===== config.mk =====
export PLATFORM = asap7
export DESIGN_NAME = puf_signature_collector_flat
export DESIGN_NICKNAME = d
export VERILOG_FILES = /design/src/rtl/puf_signature_collector_if.sv /design/src/rtl/puf_signature_collector.sv /design/src/flat_wrapper.sv
export SDC_FILE = /design/constraint.sdc
export NUM_CORES = 1
export LEC_CHECK = 0
export BUFFER_PORTS_ARGS = -buffer_cell BUFx2_ASAP7_75t_R
export CORE_MARGIN = 1
export CORE_UTILIZATION = 35
export CORNER = BC
export DETAILED_ROUTE_END_ITERATION = 10
export GPL_TIMING_DRIVEN = 0
export MAX_ROUTING_LAYER = M5
export PLACE_DENSITY = 0.6
export SLEW_MARGIN = 20
export SYNTH_ARGS = -nofsm -noshare
export SYNTH_HDL_FRONTEND = slang
export SYNTH_SLANG_ARGS = --single-unit

===== constraint.sdc =====
# times in ps, capacitances in fF
create_clock -name clk -period 200 [get_ports clk]
set_clock_uncertainty 15 [all_clocks]
set_input_delay 40 -clock clk [delete_from_list [all_inputs] [get_ports clk]]
set_output_delay 40 -clock clk [all_outputs]
set_load 2 [all_outputs]

===== src/rtl/puf_signature_collector_if.sv =====
// puf_signature_collector_if: sweep control and PUF-facing signals of the signature collector.
// Rev 1.0
`default_nettype none

interface puf_signature_collector_if #(
  parameter int PUF_LENGTH = 8
);
  localparam int SIG_W = 1 << PUF_LENGTH;

  logic                  start;
  logic                  result;
  logic [PUF_LENGTH-1:0] challenge;
  logic                  run;
  logic                  busy;
  logic                  done;
  logic                  sig_valid;
  logic [SIG_W-1:0]      signature;
  logic [PUF_LENGTH:0]   unstable_count;

  modport master (
    input  start, result,
    output challenge, run, busy, done, sig_valid, signature, unstable_count
  );

  modport slave (
    output start, result,
    input  challenge, run, busy, done, sig_valid, signature, unstable_count
  );
endinterface

`default_nettype wire


===== src/rtl/puf_signature_collector.sv =====
// puf_signature_collector: sweeps every PUF challenge, majority-votes REPEATS samples each,
// assembles the device signature and counts unstable challenges. Rev 1.0
`default_nettype none

module puf_signature_collector #(
  parameter int PUF_LENGTH    = 8,
  parameter int SETTLE_CYCLES = 10,
  parameter int EVAL_CYCLES   = 10,
  parameter int REPEATS       = 3
) (
  input  logic clk,
  input  logic reset,
  puf_signature_collector_if.master bus
);

  localparam int SIG_W   = 1 << PUF_LENGTH;
  localparam int TMAX    = (SETTLE_CYCLES > EVAL_CYCLES) ? SETTLE_CYCLES : EVAL_CYCLES;
  localparam int TIMER_W = $clog2(TMAX + 1);
  localparam int REP_W   = $clog2(REPEATS + 1);
  localparam int VOTE_W  = $clog2(REPEATS + 1);

  typedef enum logic [2:0] {
    IDLE   = 3'd0,
    SETTLE = 3'd1,
    EVAL   = 3'd2,
    SAMPLE = 3'd3,
    FINISH = 3'd4
  } state_t;

  state_t                state;
  logic [TIMER_W-1:0]    timer;
  logic [REP_W-1:0]      rep;
  logic [VOTE_W-1:0]     votes;
  logic [PUF_LENGTH-1:0] challenge;
  logic                  run;
  logic                  busy;
  logic                  done;
  logic                  sig_valid;
  logic [SIG_W-1:0]      signature;
  logic [PUF_LENGTH:0]   unstable_count;

  logic last_challenge;
  logic last_repeat;
  logic voted;
  logic unanimous;

  assign last_challenge = (challenge == {PUF_LENGTH{1'b1}});
  assign last_repeat    = (rep == REP_W'(REPEATS - 1));
  assign voted          = (votes > VOTE_W'(REPEATS / 2));
  assign unanimous      = (votes == '0) || (votes == VOTE_W'(REPEATS));

  always_ff @(posedge clk or negedge reset) begin
    if (!reset) begin
      state          <= IDLE;
      timer          <= '0;
      rep            <= '0;
      votes          <= '0;
      challenge      <= '0;
      run            <= 1'b0;
      busy           <= 1'b0;
      done           <= 1'b0;
      sig_valid      <= 1'b0;
      signature      <= '0;
      unstable_count <= '0;
    end else begin
      done <= 1'b0;
      case (state)
        IDLE: begin
          if (bus.start) begin
            challenge      <= '0;
            rep            <= '0;
            votes          <= '0;
            timer          <= '0;
            signature      <= '0;
            unstable_count <= '0;
            sig_valid      <= 1'b0;
            busy           <= 1'b1;
            state          <= SETTLE;
          end
        end
        SETTLE: begin
          if (timer == TIMER_W'(SETTLE_CYCLES - 1)) begin
            timer <= '0;
            run   <= 1'b1;
            state <= EVAL;
          end else begin
            timer <= timer + 1'b1;
          end
        end
        EVAL: begin
          // result is sampled on the edge that also drops run
          if (timer == TIMER_W'(EVAL_CYCLES - 1)) begin
            timer <= '0;
            run   <= 1'b0;
            votes <= votes + VOTE_W'(bus.result);
            state <= SAMPLE;
          end else begin
            timer <= timer + 1'b1;
          end
        end
        SAMPLE: begin
          if (!last_repeat) begin
            rep   <= rep + 1'b1;
            state <= SETTLE;
          end else begin
            signature <= {voted, signature[SIG_W-1:1]};
            if (!unanimous) begin
              unstable_count <= unstable_count + 1'b1;
            end
            votes <= '0;
            rep   <= '0;
            if (last_challenge) begin
              done      <= 1'b1;
              sig_valid <= 1'b1;
              state     <= FINISH;
            end else begin
              challenge <= challenge + 1'b1;
              state     <= SETTLE;
            end
          end
        end
        FINISH: begin
          busy  <= 1'b0;
          state <= IDLE;
        end
        default: state <= IDLE;
      endcase
    end
  end

  assign bus.challenge      = challenge;
  assign bus.run            = run;
  assign bus.busy           = busy;
  assign bus.done           = done;
  assign bus.sig_valid      = sig_valid;
  assign bus.signature      = signature;
  assign bus.unstable_count = unstable_count;

endmodule

`default_nettype wire

===== src/flat_wrapper.sv =====
// flat-port wrapper written by rule: the top's interface ports become plain ports
module puf_signature_collector_flat 
#(
  parameter int PUF_LENGTH    = 8,
  parameter int SETTLE_CYCLES = 10,
  parameter int EVAL_CYCLES   = 10,
  parameter int REPEATS       = 3
)
  (clk, reset, bus_start, bus_result, bus_challenge, bus_run, bus_busy, bus_done, bus_sig_valid, bus_signature, bus_unstable_count);
  puf_signature_collector_if #(.PUF_LENGTH(PUF_LENGTH)) bus_i ();
  input  logic clk;
  input  logic reset;
  input wire logic [$bits(bus_i.start)-1:0] bus_start;
  input wire logic [$bits(bus_i.result)-1:0] bus_result;
  output wire logic [$bits(bus_i.challenge)-1:0] bus_challenge;
  output wire logic [$bits(bus_i.run)-1:0] bus_run;
  output wire logic [$bits(bus_i.busy)-1:0] bus_busy;
  output wire logic [$bits(bus_i.done)-1:0] bus_done;
  output wire logic [$bits(bus_i.sig_valid)-1:0] bus_sig_valid;
  output wire logic [$bits(bus_i.signature)-1:0] bus_signature;
  output wire logic [$bits(bus_i.unstable_count)-1:0] bus_unstable_count;
  assign bus_i.start = bus_start;
  assign bus_i.result = bus_result;
  assign bus_challenge = bus_i.challenge;
  assign bus_run = bus_i.run;
  assign bus_busy = bus_i.busy;
  assign bus_done = bus_i.done;
  assign bus_sig_valid = bus_i.sig_valid;
  assign bus_signature = bus_i.signature;
  assign bus_unstable_count = bus_i.unstable_count;
  puf_signature_collector #(.PUF_LENGTH(PUF_LENGTH), .SETTLE_CYCLES(SETTLE_CYCLES), .EVAL_CYCLES(EVAL_CYCLES), .REPEATS(REPEATS)) u_core (.clk(clk), .reset(reset), .bus(bus_i));
endmodule

Yosys cells after proc, flatten, opt, wreduce, memory -nomap -nowiden --
Index checks and enable logic that the tools add are counted.
Storage, ports and cells: latch bits 0, output and inout bits 277, bits in registers 288, logic and storage cells 89, bits in read-only memories 0, bits in writable memories 0, bits of input ports 4, memories 0
Operators by class: div/mod/pow operators 0, order comparisons 1, multiplexer cells 38, equality and inequality tests 15, $mul 0, reduce and logical (&&, ||, !) cells 19, bitwise logic cells 0, shifts and indexed selects 0, add/subtract/negate cells 5
Operators with widths (count):
- 256-bit two-way mux | 2
- 256-bit one-hot mux with 2 select lines | 1
- 9-bit two-way mux | 3
- 8-bit two-way mux | 3
- 9-bit one-hot mux with 2 select lines | 1
- 8-bit one-hot mux with 2 select lines | 1
- 4-bit AND reduction | 4
- 3-bit two-way mux | 5
- 3-bit one-hot mux with 4 select lines | 1
- 9-bit by 1-bit adder with 9-bit output, second input constant | 1
- 1-bit two-way mux | 9
- 3-bit AND reduction | 3
- 8-bit by 1-bit adder with 8-bit output, second input constant | 1
- 8-bit equality test, second input constant | 1
- 2-bit two-way mux | 4
- 4-bit two-way mux | 2
- 2-bit by 1-bit != test with 1-bit output, second input constant | 4
- 4-bit one-hot mux with 2 select lines | 1
- 2-bit nonzero test | 4
- 3-bit by 2-bit equality test with 1-bit output, second input constant | 2
- 2-bit != test, second input constant | 3
- 1-bit one-hot mux with 2 select lines | 3
- 2-bit one-hot mux with 3 select lines | 1
- 2-bit AND reduction | 3
- other kinds (14) | 15

Depth between registers and ports, before layout --
word-level depth 5, gate-level depth with buffers 7

Worst setup path before layout --
Ideal clock, no wire load.
kind register -> register, start point register u_core.rep[0], end point register u_core.unstable_count[8], in the netlist u_core.bus.unstable_count[8], setup slack -11.7 ps, arrival 181.6 ps, setup time 15.1 ps, clock period less this slack 211.7 ps, cell stages (with the launch flop) 8, buffers on the path 2, required time 169.9 ps, path through DFFASRHQNx1 -> INVx1 -> OR5x1 -> BUFx3 -> AO32x1 -> BUFx3 -> OR3x1 -> AOI21x1
On the way: longest elaborated chain between the ends 3
RTL lines:
- from (decl) | RTL line puf_signature_collector.sv:32 | logic [REP_W-1:0] rep;
- from (signal assigned) | RTL line puf_signature_collector.sv:103 | rep <= rep + 1'b1;
- 2-bit equality test | RTL line puf_signature_collector.sv:48 | assign last_repeat = (rep == REP_W'(REPEATS - 1));
- 2-bit by 1-bit != test with 1-bit output (no line)
- 4-bit AND reduction (no line)
- to (signal assigned) | RTL line puf_signature_collector.sv:108 | unstable_count <= unstable_count + 1'b1;
- to (decl) | RTL line puf_signature_collector.sv:40 | logic [PUF_LENGTH:0] unstable_count;
No other way between the ends. A chain may end at the register's enable or synchronous reset.

Worst setup path in the final report --
start point register u_core.state[0], end point register u_core.unstable_count[8], in the netlist u_core.bus.unstable_count[8]
On the way: longest elaborated chain between the ends 3, elaborated cells between the ends (all ways) 8
RTL lines:
- from (decl) | RTL line puf_signature_collector.sv:30 | state_t state;
- from (signal assigned) | RTL line puf_signature_collector.sv:54 | state <= IDLE;
- from (signal assigned) | RTL line puf_signature_collector.sv:78 | state <= SETTLE;
- from (signal assigned) | RTL line puf_signature_collector.sv:85 | state <= EVAL;
- 3-bit by 2-bit equality test with 1-bit output / 3-bit logical NOT (equally long branches) | RTL line puf_signature_collector.sv:67 | case (state)
- 2-bit by 1-bit != test with 1-bit output (no line) (tied with other cells)
- 4-bit AND reduction (no line)
Several ways; a longest one is shown, not always the timed one.

==> flow_summary_export.csv <==
group,metric,value,unit
sta,final-setup-viol-count,257,
sta,slew_headroom,0.263,
sta,fmax,4.58,GHz
sta,fin_crit_sh,1.09,
global_route,gr-total-overflow,0,
critical_path,critPathMaxFanout,5,
sta,hold_viol_final,0,
global_route,grt_pass1_wl,6020,um
critical_path,start_kind,"register",
run,max_cap_viol_count,0,
outcome,status,"finished with violations",
global_route,grt_pass1_vias,11000,
synth,synth.area.top_cells,"DFFASRHQNx1 (63%), AO22x1 (19%), INVx1 (7.3%)",
floorplan,num_rows,82,
drt,firstDrtPassIters,4,
clock_tree,clock-root-buffer,"BUFx8",
place,gp_congestion,0.592,
clock_tree,tritoncts,"done",
layout,nFillCells,2408,
synth,synth.top_cell.area_share,0.630,
layout,register_area,109,um2
synth,synth.distinct_cells,32,
sta,rsz0062_at_grt,"true",
critical_path,crit_type,"register to register",
floorplan,die_height,24.2,um
global_route,grt_max_degree,97,
drt,drt_wl_total,3990,um
clock_tree,h-tree-depth,1,
floorplan,core_area,491,um2
hold_path,hp-class,"input port to register",
clock_tree,path_clk_slew,16,ps
outcome,violations,"negative setup slack",
layout,postLayoutCellArea,234,um2
pwr,power_density,16200,nW/um2
synth,seq_area_frac_synth,0.630,
sta,tightest_slew,236,ps
place,placedCellCount,1757,
sta,slew_viol_final,0,
floorplan,dieWidth,24.2,um
critical_path,required,234,ps
critical_path,crit_path_frequent_cell,"BUFx6f",
synth,yosys-top-cells-count,"INVx1 (290), DFFASRHQNx1 (288), AO22x1 (256), BUFx2 (37), AO21x1 (27)",
global_route,grt_usage,0.103,
critical_path,cp_slowest_cell,"DFFASRHQNx1",
drt,post-route-drc-count,0,
drt,routedWlPerCell,2.15,um
sta,setup_ws,-18.2,ps
synth,synthArstFlopShare,1.00,
pwr,ir_worst_vdd,7510,uV
clock_tree,clockBufferDepth,3,
synth,yosys_warnings,1,
floorplan,start_util,0.353,
layout,drive_gt1_frac,0.369,
synth,synth.most_common_cell,"INVx1",
sta,hold_ws,5.36,ps
clock_tree,clock-sinks,288,
synth,syn_area,173,um2
synth,yosysTopAreaCell,"DFFASRHQNx1",
synth,synth_seq_cells,288,
clock_tree,cts_buffers,17,
drt,ant_nets,0,
synth,synth_ff_type,"DFFASRHQNx1",
drt,num_vias,12200,
floorplan,num_io_pins,281,
layout,area_growth,35.2,%
synth,syn_area_per_cell,0.169,um2
floorplan,die_area,588,um2
layout,fin_nets,1686,
critical_path,arrival,253,ps
critical_path,critical_path.max_stage_delay,43,ps
layout,diodes,0,
clock_tree,insertion_delay,66,ps
place,placed_cell_area,212,um2
layout,multiInputGateArea,48.7,um2
sta,fin_crit,218,ps
critical_path,worstSetupEndpointType,"register",
place,portBuffers,280,
pwr,leakage,123,nW
place,detailed_place_hpwl,2780,um
synth,syn_inst,1023,
drt,drtIter0Drc,193,
drt,vias_per_cell,6.56,
critical_path,path_cells,"BUFx6f -> OR5x1 -> BUFx6f -> AO32x1 -> BUFx6f -> OR3x1 -> AOI21x1",
layout,final_cells,1856,
[flip-flops by register name, indices dropped and copies added, names as in the netlist]
| signal | flops |
|---|---|
| u_core.bus.run | 1 |
| u_core.bus.unstable_count | 9 |
| u_core.bus.busy | 1 |
| u_core.timer | 4 |
| u_core.bus.sig_valid | 1 |
| u_core.state | 3 |
| u_core.bus.challenge | 8 |
| u_core.bus.done | 1 |
| u_core.votes | 2 |
| u_core.bus.signature | 256 |
| u_core.rep | 2 |
[layout make-up]
type | instances | share of cell area
inverter | 290 | 0.0557
sequential | 288 | 0.466
buffer | 62 | 0.0390
tie | 288 | 0.0538
multi-input combinational | 383 | 0.208
clock inverter | 5 | 0.00318
tap | 164 | 0.0204
clock buffer | 24 | 0.0270
timing repair buffer | 352 | 0.127
[stage by stage]
step / total power, mW / setup TNS (ps) / setup slack [ps] / utilization
detailed placement: 1.86 / -6870 / -31.7 / 0.432
global route: 3.93 / -4137 / -21.9 / 0.477
global placement: 1.85 / -68351 / -230 / 0.430
CTS: 3.73 / -2983 / -16.3 / 0.463
finish: 3.80 / -2657 / -18.2 / 0.477
floorplan: 1.74 / -1063 / -8.10 / -
[worst max-delay path, delay by kind of cell, from the launching register on]
| kind | cells | cell delay (ps) |
|---|---|---|
| buf+inv | 3 | 50 |
| flops | 1 | 43 |
| compound gates | 2 | 37 |
| simple gates | 2 | 56 |
[per-layer routing]
layer	routed length, um	track usage
M7	0	-
M6	0	-
M5	169	0.0206
M4	356	0.0240
M3	1880	0.155
M2	1580	0.188
[final timing paths]
path	from	endpoint	slack (ps)	cells after the start
worst max-delay path	u_core.state[0]$_DFFE_PN0P_	u_core.bus.unstable_count[8]$_DFFE_PN0P_	-18	7
worst min-delay path	bus_start	u_core.bus.challenge[7]$_DFFE_PN0P_	5	4
worst max register to register	u_core.state[0]$_DFFE_PN0P_	u_core.bus.unstable_count[8]$_DFFE_PN0P_	-18	7
worst min register to register	u_core.bus.signature[150]$_DFFE_PN0P_	u_core.bus.signature[149]$_DFFE_PN0P_	30	2
max in group asynchronous	reset	u_core.bus.signature[48]$_DFFE_PN0P_	17	7
min in group asynchronous	reset	u_core.bus.challenge[3]$_DFFE_PN0P_	13	6
[report_power, final]
| group | internal (mW) | switching (mW) |
|---|---|---|
| clock network | 0.910 | 0.792 |
| logic | 0.396 | 0.426 |
| registers | 1.24 | 0.0374 |
| total | 2.55 | 1.26 |
[kinds of logic (layout without fill, tap and decap cells)]
kind of cell,Yosys count,count (layout),share of synthesized area
AOI/OAI and AO/OA,312,312,0.228
xor gates and xnor gates,4,4,0.00370
buffers and inverters,352,733,0.102
DFF,288,288,0.630
other,1,288,0.000252
and+or+nand+nor,66,67,0.0353
[what timing repair did]
| action | 4_1_cts | 5_1_grt |
|---|---|---|
| endpoints found under the setup margin | 292 | 313 |
| gates cloned | 8 | 10 |
| setup buffers | 29 | 15 |
| endpoints found under the hold margin | 173 | 2 |
| pin swaps | 44 | 37 |
| gates resized for setup | 157 | 165 |
| hold buffers | 6 | 1 |
[cells in the final DEF (no fill, tap or decap), drive strengths merged, types with 2 or more instances in the layout]
master and n:
XOR2 2, AND3 13, OR5 4, NOR2 9, INV 294, AO21 27, XNOR2 2, OR2 6
DFFASRHQN 288, OR3 7, NAND2 4, AND4 5, OA211 3, OAI21 8, BUF 438, OR4 5
AO32 3, TIEHI 288, AOI21 4, OA21 6, AO22 256, AND2 13
(Power assumes the default switching activity.)
